<file path="config.mk">
export PLATFORM = asap7
export DESIGN_NAME = kb_scancode_ctrl
export DESIGN_NICKNAME = d
export VERILOG_FILES = /design/src/rtl/kb_scancode_ctrl.sv
export SDC_FILE = /design/constraint.sdc
export NUM_CORES = 1
export LEC_CHECK = 0
export BUFFER_PORTS_ARGS = -buffer_cell BUFx2_ASAP7_75t_R
export CAP_MARGIN = 25
export CORE_UTILIZATION = 40
export CORNER = TC
export DETAILED_ROUTE_END_ITERATION = 8
export PLACE_DENSITY = 0.65
export SYNTH_ARGS = -nofsm -noshare
export SYNTH_HDL_FRONTEND = slang
export SYNTH_SLANG_ARGS = --single-unit
</file>
<file path="constraint.sdc">
# times in ps, capacitances in fF
create_clock -name clk -period 400 [get_ports clk]
set_input_delay 80 -clock clk [delete_from_list [all_inputs] [get_ports clk]]
set_output_delay 80 -clock clk [all_outputs]
set_load 5 [all_outputs]
</file>
<file path="src/rtl/kb_scancode_ctrl.sv">
// PS/2 set-2 scancode sequencer: strips break/extended prefixes, tracks
// Shift/CapsLock and hands one make-code at a time to the ASCII converter.
module kb_scancode_ctrl #(
    parameter int TIMEOUT = 2048,
    parameter int TW      = 11
) (
    input  logic       clk,
    input  logic       i_sclr_n,
    input  logic [7:0] i_byte,
    input  logic       i_byte_valid,
    input  logic       i_ready,
    output logic [7:0] o_scancode,
    output logic       o_shift,
    output logic       o_capslock,
    output logic       o_valid,
    output logic       o_overflow
);

    typedef enum logic [1:0] {
        S_IDLE,
        S_BRK,
        S_EXT,
        S_EXT_BRK
    } state_t;

    state_t        state_q, state_d;
    logic [TW-1:0] cnt_q, cnt_d;
    logic          lsh_q, lsh_d;
    logic          rsh_q, rsh_d;
    logic          caps_q, caps_d;
    logic          caps_held_q, caps_held_d;
    logic [7:0]    code_q, code_d;
    logic          shift_q, shift_d;
    logic          capsout_q, capsout_d;
    logic          valid_q, valid_d;
    logic          ovf_q, ovf_d;
    logic          make;

    always_comb begin
        state_d     = state_q;
        cnt_d       = cnt_q;
        lsh_d       = lsh_q;
        rsh_d       = rsh_q;
        caps_d      = caps_q;
        caps_held_d = caps_held_q;
        code_d      = code_q;
        shift_d     = shift_q;
        capsout_d   = capsout_q;
        valid_d     = valid_q;
        ovf_d       = ovf_q;
        make        = 1'b0;

        case (state_q)
            S_IDLE: begin
                cnt_d = '0;
                if (i_byte_valid) begin
                    case (i_byte)
                        8'hF0: state_d = S_BRK;
                        8'hE0: state_d = S_EXT;
                        8'hE1, 8'h00, 8'hAA, 8'hEE,
                        8'hFA, 8'hFE, 8'hFF: ;
                        8'h12: lsh_d = 1'b1;
                        8'h59: rsh_d = 1'b1;
                        8'h58: begin
                            // held flag swallows typematic repeats of CapsLock
                            if (!caps_held_q) begin
                                caps_d      = ~caps_q;
                                caps_held_d = 1'b1;
                            end
                        end
                        default: make = 1'b1;
                    endcase
                end
            end
            S_BRK: begin
                if (i_byte_valid) begin
                    case (i_byte)
                        8'h12:   lsh_d = 1'b0;
                        8'h59:   rsh_d = 1'b0;
                        8'h58:   caps_held_d = 1'b0;
                        default: ;
                    endcase
                    state_d = S_IDLE;
                end
            end
            S_EXT: begin
                if (i_byte_valid) begin
                    state_d = (i_byte == 8'hF0) ? S_EXT_BRK : S_IDLE;
                end
            end
            default: begin
                if (i_byte_valid) begin
                    state_d = S_IDLE;
                end
            end
        endcase

        // a stalled prefix is abandoned after TIMEOUT quiet cycles
        if (state_q != S_IDLE) begin
            if (i_byte_valid) begin
                cnt_d = '0;
            end else if (cnt_q == TW'(TIMEOUT - 1)) begin
                state_d = S_IDLE;
                cnt_d   = '0;
            end else begin
                cnt_d = cnt_q + 1'b1;
            end
        end

        if (make) begin
            if (!valid_q || i_ready) begin
                code_d    = i_byte;
                shift_d   = lsh_q | rsh_q;
                capsout_d = caps_q;
                valid_d   = 1'b1;
            end else begin
                ovf_d = 1'b1;
            end
        end else if (valid_q && i_ready) begin
            valid_d = 1'b0;
        end
    end

    always_ff @(posedge clk) begin
        if (!i_sclr_n) begin
            state_q     <= S_IDLE;
            cnt_q       <= '0;
            lsh_q       <= 1'b0;
            rsh_q       <= 1'b0;
            caps_q      <= 1'b0;
            caps_held_q <= 1'b0;
            code_q      <= 8'h00;
            shift_q     <= 1'b0;
            capsout_q   <= 1'b0;
            valid_q     <= 1'b0;
            ovf_q       <= 1'b0;
        end else begin
            state_q     <= state_d;
            cnt_q       <= cnt_d;
            lsh_q       <= lsh_d;
            rsh_q       <= rsh_d;
            caps_q      <= caps_d;
            caps_held_q <= caps_held_d;
            code_q      <= code_d;
            shift_q     <= shift_d;
            capsout_q   <= capsout_d;
            valid_q     <= valid_d;
            ovf_q       <= ovf_d;
        end
    end

    assign o_scancode = code_q;
    assign o_shift    = shift_q;
    assign o_capslock = capsout_q;
    assign o_valid    = valid_q;
    assign o_overflow = ovf_q;

endmodule

</file>
==> metrics, run 1 <==
hpwl dp=268 um; maximum vdd drop=0.00114 V; total power=0.160 mW; Crit-path slowest cell=DFFHQNx1; fmax=3200 MHz; post-layout util=48.2%; CP endpoint=cnt_q[10]$_SDFF_PN0_; clock-pin slew on the worst setup and hold paths=28 ps; DR WL M3=154 um; top cells by area, synth=DFFHQNx1 40%, AND3x1 11%, AND2x2 8.3%; row cnt=26; M2 wire length=155 um; CTS tree=done; Top Metal Used=M5; routability cong.=0.527; Top Family by Delay on Critical Path=simple AND/OR/NAND/NOR gates; Worst-Margin Slew=82.4 ps; HP Class=in2reg; Synth cell types=24; Slew HR=74.3%; CTS Sinks=29; Syn Nets=186; worst-path cell chain=OR5x1 > OR3x1 > OR3x1 > OR2x2 > XOR2x2 > AND2x2; I/O Buffers=23; final WL=341 um; Crit path top cell by count=OR3x1; Mapped Cells=174; P_sw=0.0427 mW; logic gate share of total power=14.6%; stages on the worst setup path=6; worst setup margin=87.6 ps; wire length per cell=1.36 um; Final Cell Area=24.3 um^2; Clk Latency, worst-skew pair=48 ps; Detail Route Antenna Nets=0; Resize count post-CTS=0; routed wl M4=19 um; RSZ-0062 raised after global routing=false; DP Cell Count=242; Initial Utilization=41.8%; post-placement cell area=23.7 um^2; Setup-failing EPs final=0; Reg-to-Reg Start=cnt_q[0]$_SDFF_PN0_; fin crit period=312 ps; Static Leakage=21.5 nW; R2R cell count=6; WP data required=437 ps; Syn. warnings=1; Crit. Startpoint=cnt_q[0]$_SDFF_PN0_; layout cell share with drive strength beyond 1=34.8%; ANT cells=0; Area Overhead vs Synth=15.5%; Final Skew=3.33 ps; total grt overflow=0; Worst R2R End=cnt_q[10]$_SDFF_PN0_; DRT iter0 DRCs=15; Max FO, Critical Path=5; vias in the first global route=1,407; Seq pwr share=55.4%; Post-Synthesis Cell Area=21.1 um^2; GRT Total Usage=5.17%; core area=50.4 um^2; Pins Over Slew Limit=0; Die W=9.25 um; # nets final=209; Worst Setup End Kind=register; clock network fraction of total power=30.1%; worst-case clock buffer depth=2; top cell type's share of synthesized area=40.2%; pwr/cell area=6570 nW/um^2; crit start category=register; Final period util=78.1%; Synth area leader=DFFHQNx1; first drt pass iteration count=2; worst slack at placement=78.1 ps; number of buffers created by CTS=5; Critical Path AT=350 ps; Die H=9.25 um; Max-Cap Viols=0; die footprint=85.6 um^2; DRC Markers=0; most frequent cells in the layout=31 x BUFx2, 29 x DFFHQNx1, 26 x AND3x1; commonest non-fill, non-tap cell in the layout=BUFx2; critical path class=reg2reg; Syn Area/Cell=0.121 um^2; Seq cells post-synth=29; register area share after synthesis=40.2%; CP bufs+invs=0; status=finished clean; hold_ws=61.9 ps; CTS Hold Bufs=0; Setup Buffers After CTS=0; Vias/cell=5.80; via count=1,451; Switching Share=26.7%; Final Hold Vio Count=0; largest net degree at the start of global routing=27; htree depth=2; max incr delay on CP=70 ps; Setup TNS=0 ps; clock root buffer=BUFx2; Post-Layout Cell Count=250; Worst R2R Setup Slack=88 ps; Pint=0.117 mW; Ports=24; global-route wire length before repair=585 um
## routing by layer
metal,GRT usage (%),up-vias
M1,-,629
M2,12.0,757
M3,9.53,52
M4,1.98,13
M5,1.82,0
M6,0,0
M7,0,-
## power by group through the flow
stage	sequential, mW	clock, mW	combinational (mW)
after detailed placement	0.0922	0	0.0233
after CTS	0.0885	0.0486	0.0233
final	0.0885	0.0481	0.0233
after global placement	0.0922	0	0.0231
after floorplan	0.0921	0	0.0174
after global routing	0.0886	0.0513	0.0243
## synth_stat cells, drive strengths merged
master  count
AND2       20
OA21        6
AND4        4
BUF         7
NAND3       1
INV        23
OAI21       3
OR5         2
OR3         4
XOR2        3
AOI21       2
NAND2      10
AND3       26
OA211       3
AND5        1
OR2         4
AO33        1
DFFHQN     29
XNOR2       1
AO21       13
OR4         1
AO32        2
NOR2        7
AOI22       1
## how the worst min path moves through the flow
stage / cells past startpoint / to / slack (ps) / startpoint
final: 3 / o_valid$_SDFFE_PN0P_ / 62 / i_ready
after global routing: 3 / o_valid$_SDFFE_PN0P_ / 60 / i_ready
after CTS: 3 / o_valid$_SDFFE_PN0P_ / 60 / i_ready
after detailed placement: 2 / o_shift$_SDFFE_PN0P_ / 65 / o_shift$_SDFFE_PN0P_
after global placement: 2 / o_shift$_SDFFE_PN0P_ / 63 / o_shift$_SDFFE_PN0P_
after floorplan: 2 / o_shift$_SDFFE_PN0P_ / 61 / o_shift$_SDFFE_PN0P_
## flip-flops by register name (all words and copies together), names as in the netlist
| signal | flops |
|---|---|
| caps_held_q | 1 |
| cnt_q | 11 |
| o_capslock | 1 |
| state_q | 2 |
| o_valid | 1 |
| o_scancode | 8 |
| caps_q | 1 |
| lsh_q | 1 |
| rsh_q | 1 |
| o_overflow | 1 |
| o_shift | 1 |
## cell type report
class	count	area (um^2)
flip-flops and latches	29	8.46
clock buffers	8	0.583
multi-input cells	115	11.1
repair buffers	23	1.68
well taps	52	1.52
fillers	272	26.1
inverters	23	1.01
## tightest hold or removal path: stages
cell	delay [ps]
BUFx2	14
NOR2x1	10
OA21x2	23
## kinds of logic (layout without fill, tap and decap cells)
logic type	Yosys count	in the layout	synth area share, %
AND/OR/NAND/NOR	80	80	34.3
AO/OA/AOI/OAI	31	31	15.2
buffers and inverters	30	54	7.20
flip-flops	29	29	40.2
XOR/XNOR	4	4	3.05
(Power assumes the default switching activity.)
==> run 2, diff against run 1 <==
--- a/config.mk
+++ b/config.mk
@@ -5,12 +5,13 @@
 export SDC_FILE = /design/constraint.sdc
 export NUM_CORES = 1
 export LEC_CHECK = 0
+export ABC_AREA = 1
 export BUFFER_PORTS_ARGS = -buffer_cell BUFx2_ASAP7_75t_R
 export CAP_MARGIN = 25
 export CORE_UTILIZATION = 40
 export CORNER = TC
 export DETAILED_ROUTE_END_ITERATION = 8
-export PLACE_DENSITY = 0.65
+export PLACE_DENSITY = 0.66
 export SYNTH_ARGS = -nofsm -noshare
 export SYNTH_HDL_FRONTEND = slang
 export SYNTH_SLANG_ARGS = --single-unit
==> constraint.sdc (replaced) <==
# times in ps, capacitances in fF
create_clock -name clk -period 262 [get_ports clk]
set_input_delay 52.4 -clock clk [delete_from_list [all_inputs] [get_ports clk]]
set_output_delay 52.4 -clock clk [all_outputs]
set_load 5 [all_outputs]
==> metrics, run 2 <==
CTS tree=done; DP Cell Count=314 (+30%); Critical Path AT=282 ps (-68 ps); simple-gate area share of the yosys netlist=38.3% (+3.9 points); Largest register FFs=11 (unchanged); Vias/cell=5.54 (-4.5%); Adder-Cell Fraction of Synth Area=0% (unchanged); Seq cells post-synth=29 (unchanged); critical path class=reg2reg; commonest non-fill, non-tap cell in the layout=INVx1; worst-case clock buffer depth=2 (unchanged); M2 wire length=176 um (+14%); fin crit period=244 ps (-68.5 ps); Max FO, Critical Path=6 (+1); Commonest cells post-synth=34 x INVx1, 29 x DFFHQNx1, 27 x NOR2x1; largest net degree at the start of global routing=13 (-52%); global-route wire length before repair=741 um (+27%); Pins Over Slew Limit=0 (unchanged); complex-gate fraction of the synthesized area=19.8% (+4.6 points); Top Metal Used=M5; via count=1,791 (+23%); Final Skew=3.68 ps (+0.341 ps); WP data required=300 ps (-137 ps); # nets final=274 (+31%); fmax=4100 MHz (+28%); crit start category=register; hpwl dp=346 um (+29%); routed wl M4=23 um (+21%); Die H=10.2 um (+11%); core area=66.0 um^2 (+31%); Slew HR=79.2% (+4.9 points); die footprint=105 um^2 (+22%); Final Hold Vio Count=0 (unchanged); wire length per cell=1.30 um (-4.4%); final WL=421 um (+23%); routability cong.=0.517 (-1.7%); Syn Area/Cell=0.123 um^2 (+1.3%); Setup TNS=0 ps (unchanged); Reg with most FFs=cnt_q; DR WL M3=203 um (+32%); Primary FF master, synth=DFFHQNx1; # fillers=374 (+38%); total grt overflow=0 (unchanged); DRC Markers=0 (unchanged); clock root buffer=BUFx2; Area Overhead vs Synth=19.1%; Post-Synthesis Cell Area=27.1 um^2 (+29%); row cnt=30 (+15%); clock-pin slew on the worst setup and hold paths=28 ps (about the same); RSZ-0062 raised after global routing=false; XOR/XNOR share of the synthesized area=0.592% (-2.5 points); Post-Layout Cell Count=323 (+29%); Final period util=93.1% (+15 points); vias in the first global route=1,819 (+29%); Final Cell Area=32.3 um^2 (+33%); DRT iter0 DRCs=25 (+10); pwr/cell area=8710 nW/um^2 (+32%); top cells by area, synth=DFFHQNx1 31%, NAND3x1 8.9%, NOR2x1 8.7%; most frequent cells in the layout=34 x INVx1, 29 x DFFHQNx1, 28 x BUFx2; Clk Latency, worst-skew pair=49 ps (about the same); htree depth=2 (unchanged); Syn Nets=233 (+25%); number of buffers created by CTS=5 (unchanged); Synth async-reset ratio=0% (unchanged); CTS Sinks=29 (unchanged); Worst R2R Setup Slack=18 ps (-70 ps); top-count cell post-synth=INVx1; first drt pass iteration count=3 (+1); register area share after synthesis=31.2% (-8.9 points); I/O Buffers=23 (unchanged); main combinational cell family by area after synthesis=simple AND/OR/NAND/NOR gates; GRT Total Usage=5.52% (+0.36 points); top cell type's share of synthesized area=31.2% (-8.9 points); Detail Route Antenna Nets=0 (unchanged); Initial Utilization=41.0% (-0.74 points); Worst Setup End Kind=register; Mapped Cells=221 (+27%); ANT cells=0 (unchanged); status=finished clean; Setup-failing EPs final=0 (unchanged); Syn. warnings=1 (unchanged); Ports=24 (unchanged); HP Class=in2reg; Worst-Margin Slew=66.6 ps (-15.8 ps); Static Leakage=26.9 nW (+25%); post-placement cell area=31.3 um^2 (+32%); Synth cell types=28 (+17%); maximum vdd drop=0.00224 V (+97%); Max-Cap Viols=0 (unchanged); layout cell share with drive strength beyond 1=31.9% (-2.9 points); Synth area leader=DFFHQNx1; Resize count post-CTS=0 (unchanged); Die W=10.2 um (+11%)
run 2: cell types whose count changed after synthesis, moves of 9 or more:
cell,before,now
AND2x2,20,9
AND3x1,26,8
AO21x1,13,3
AOI21x1,2,16
INVx1,23,34
NAND2x1,10,19
NAND3x1,1,15
NOR2x1,7,27
OAI21x1,3,18
run 2: layout make-up:
cell class              count  area (um^2)  share of cell area, %
repair buffers             42         3.57                   11.1
well taps                  60         1.75                   5.42
clock buffers               8        0.802                   2.49
inverters                  39         1.79                   5.56
flip-flops and latches     29         8.46                   26.2
multi-input cells         145         15.9                   49.3
run 2: path summary, 6_finish.rpt:
| check | start | end | depth (start not counted) |
|---|---|---|---|
| worst min register to register | o_overflow$_SDFFE_PN0P_ | o_overflow$_SDFFE_PN0P_ | 1 |
| worst min-delay path | i_sclr_n | cnt_q[0]$_SDFF_PN0_ | 2 |
| worst max-delay path | cnt_q[0]$_SDFF_PN0_ | cnt_q[2]$_SDFF_PN0_ | 7 |
| worst max register to register | cnt_q[0]$_SDFF_PN0_ | cnt_q[2]$_SDFF_PN0_ | 7 |
run 2: cell families (layout without fill, tap and decap cells):
family,count (synthesis),in the layout
XOR/XNOR,1,1
AO/OA/AOI/OAI,47,47
AND/OR/NAND/NOR,97,97
buffers and inverters,47,89
flip-flops,29,29
run 2: worst max-delay path, stage by stage (launching register included):
cell	delay, ps
DFFHQNx1	68
NOR2x2	22
AND3x1	27
AND3x4	30
NAND3x1	32
OAI21x1	17
BUFx6f	24
NOR2x1	10
run 2: per-layer routing:
| metal | GRT usage (%) | vias up |
|---|---|---|
| M7 | 0 | - |
| M1 | - | 786 |
| M5 | 1.88 | 0 |
| M4 | 1.52 | 18 |
| M2 | 12.8 | 937 |
| M3 | 10.7 | 50 |
| M6 | 0 | 0 |
run 2: per-stage QoR:
step           utilization, %  hold WS (ps)  total power [mW]  setup slack, ps
2_1_floorplan               -          52.0             0.179             18.6
3_3_place_gp             47.4          54.3             0.192           -0.817
3_5_place_dp             47.4          54.9             0.192            -4.09
4_1_cts                  48.6          38.3             0.283             10.4
5_1_grt                  48.9          37.5             0.289             5.56
6_report                 48.9          39.4             0.281             18.1
run 2: repair_timing:
action                     CTS  global route
hold buffers                 0             0
setup buffers                0             1
setup endpoints to repair    0             1
run 2: power breakdown:
part / switching, mW / leakage, nW / internal, mW / total (mW)
clock network: 0.0457 / 0.921 / 0.0491 / 0.0948
registers: 0.00104 / 6.40 / 0.134 / 0.135
logic: 0.0332 / 19.6 / 0.0183 / 0.0515
==> run 3, diff against run 2 <==
--- a/config.mk
+++ b/config.mk
@@ -11,6 +11,7 @@
 export CORE_UTILIZATION = 40
 export CORNER = TC
 export DETAILED_ROUTE_END_ITERATION = 8
+export MAX_ROUTING_LAYER = M5
 export PLACE_DENSITY = 0.66
 export SYNTH_ARGS = -nofsm -noshare
 export SYNTH_HDL_FRONTEND = slang
==> constraint.sdc (replaced) <==
# times in ps, capacitances in fF
create_clock -name clk -period 196 [get_ports clk]
set_input_delay 39.2 -clock clk [delete_from_list [all_inputs] [get_ports clk]]
set_output_delay 39.2 -clock clk [all_outputs]
set_load 5 [all_outputs]
==> metrics, run 3 (same netlist as run 2, synthesis figures left out) <==
global-route wire length before repair=774 um (+4.5%); routability cong.=0.524 (+1.3%); Final Hold Vio Count=0 (unchanged); Setup TNS=-551 ps (-551 ps); die footprint=105 um^2 (unchanged); Largest register FFs=11 (unchanged); layout cell share with drive strength beyond 1=43.9% (+12 points); Critical Path AT=259 ps (-23 ps); max incr delay on CP=66 ps (-3 ps); pwr/cell area=10,900 nW/um^2 (+25%); htree depth=2 (unchanged); # fillers=369 (-1.3%); DR WL M3=225 um (+11%); Crit-path slowest cell=DFFHQNx1; row cnt=30 (unchanged); total grt overflow=0 (unchanged); Slew HR=75.2% (-4.0 points); Static Leakage=33.4 nW (+24%); HP Class=in2reg; Register Area=8.46 um^2 (unchanged); Pins Over Slew Limit=0 (unchanged); Final period util=114% (+21 points); Detail Route Antenna Nets=0 (unchanged); maximum vdd drop=0.00292 V (+30%); status=finished with violations; ANT cells=0 (unchanged); clock-pin slew on the worst setup and hold paths=29 ps (about the same); Clk Latency, worst-skew pair=50 ps (about the same); worst-path cell chain=AND2x2 > NAND2x1 > AOI21x1 > NAND2x1 > NOR2x2 > NAND2x2 > OAI21x1 > AOI21x1; Initial Utilization=41.0% (unchanged); crit start category=register; M2 wire length=188 um (+6.8%); DRC Markers=0 (unchanged); number of buffers created by CTS=5 (unchanged); critical path class=reg2reg; Max FO, Critical Path=5 (-1); worst setup margin=-28.1 ps (-46.2 ps); GRT Total Usage=7.59% (+2.1 points); routed wl M4=17 um (-26%); # nets final=300 (+9.5%); clock root buffer=BUFx2; Die W=10.2 um (unchanged); largest net degree at the start of global routing=13 (unchanged); Ports=24 (unchanged); Worst-Margin Slew=79.3 ps (+12.7 ps); commonest non-fill, non-tap cell in the layout=BUFx3; Die H=10.2 um (unchanged); via count=1,908 (+6.5%); core area=66.0 um^2 (unchanged); RSZ-0062 raised after global routing=true; hpwl dp=374 um (+7.9%); wire length per cell=1.30 um (about the same); first drt pass iteration count=2 (-1); vias in the first global route=1,856 (+2.0%); final WL=455 um (+8.1%); most frequent cells in the layout=42 x BUFx3, 29 x INVx1, 29 x DFFHQNx1; Setup-failing EPs final=25 (+25); area of the multi-input gates=17.0 um^2 (+7.1%); fin crit period=224 ps (-19.8 ps); post-layout util=54.5% (+5.6 points); worst-case clock buffer depth=2 (unchanged); WP data required=231 ps (-69 ps); fmax=4460 MHz (+8.8%); DRT iter0 DRCs=18 (-28%); CTS Sinks=29 (unchanged); Worst R2R Setup Slack=-28 ps (-46 ps); Reg with most FFs=cnt_q; I/O Buffers=23 (unchanged); Max-Cap Viols=0 (unchanged); Final Skew=4.26 ps (+0.588 ps); Worst Setup End Kind=register; failing checks=setup timing; Area Overhead vs Synth=32.8%; CTS tree=done; Vias/cell=5.47 (-1.4%)
[run 3: changes by cell type in the layout (fill, tap and decap cells not counted), sizes merged]
| cell | before | now |
|---|---|---|
| BUF | 50 | 75 |
| NAND2 | 21 | 22 |
[run 3: path summary, 6_finish.rpt]
kind,cells after the start,startpoint,to
setup reg to reg,8,state_q[1]$_SDFF_PN0_,o_capslock$_SDFFE_PN0P_
hold reg to reg,3,o_scancode[6]$_SDFFE_PN0P_,o_scancode[6]$_SDFFE_PN0P_
setup / recovery,8,state_q[1]$_SDFF_PN0_,o_capslock$_SDFFE_PN0P_
hold / removal,3,i_sclr_n,caps_held_q$_SDFFE_PN0P_
[run 3: layer usage]
metal / GRT usage [%] / vias up / part of all wire [%]
M7: - / - / 0
M4: 1.12 / 20 / 3.7
M6: - / 0 / 0
M2: 12.8 / 994 / 41
M1: - / 837 / -
M3: 12.0 / 57 / 49
M5: 2.38 / 0 / 5.1
[run 3: report_power, final]
| group | switching [mW] | leakage, nW | internal [mW] |
|---|---|---|---|
| clock network | 0.0614 | 1.02 | 0.0733 |
| registers | 0.00146 | 6.40 | 0.178 |
| logic | 0.0472 | 26.0 | 0.0297 |
[run 3: cell type report]
type                            instances  area share (%)
Clock buffer                            8            2.35
Tap cell                               60            4.86
Timing Repair Buffer                   67            16.7
Multi-Input combinational cell        146            47.3
Inverter                               39            5.27
Sequential cell                        29            23.5
[run 3: repair_timing]
item / in CTS / in global routing
gates resized for setup: 8 / 9
pin swaps: 14 / 2
setup buffers: 2 / 2
endpoints found under the setup margin: 25 / 31
gates cloned: 1 / 0
hold buffers: 0 / 0
[run 3: worst max-delay path, delay by kind of cell, from the launching register on]
family,cells,cell delay [ps]
AOI/OAI and AO/OA,3,39
DFF,1,66
and+or+nand+nor,5,102
[run 3: through the flow]
step                std cells  total power [mW]  instance area [um^2]  setup WS (ps)  hold slack, ps
global route              349             0.402                  36.0          -38.4            28.5
global placement          336             0.262                  34.0          -53.7            53.5
floorplan                 221             0.241                  27.8          -30.5            50.7
CTS                       347             0.391                  35.6          -29.2            28.7
finish                    349             0.392                  36.0          -28.1            28.4
detailed placement        336             0.263                  34.0          -57.2            53.3
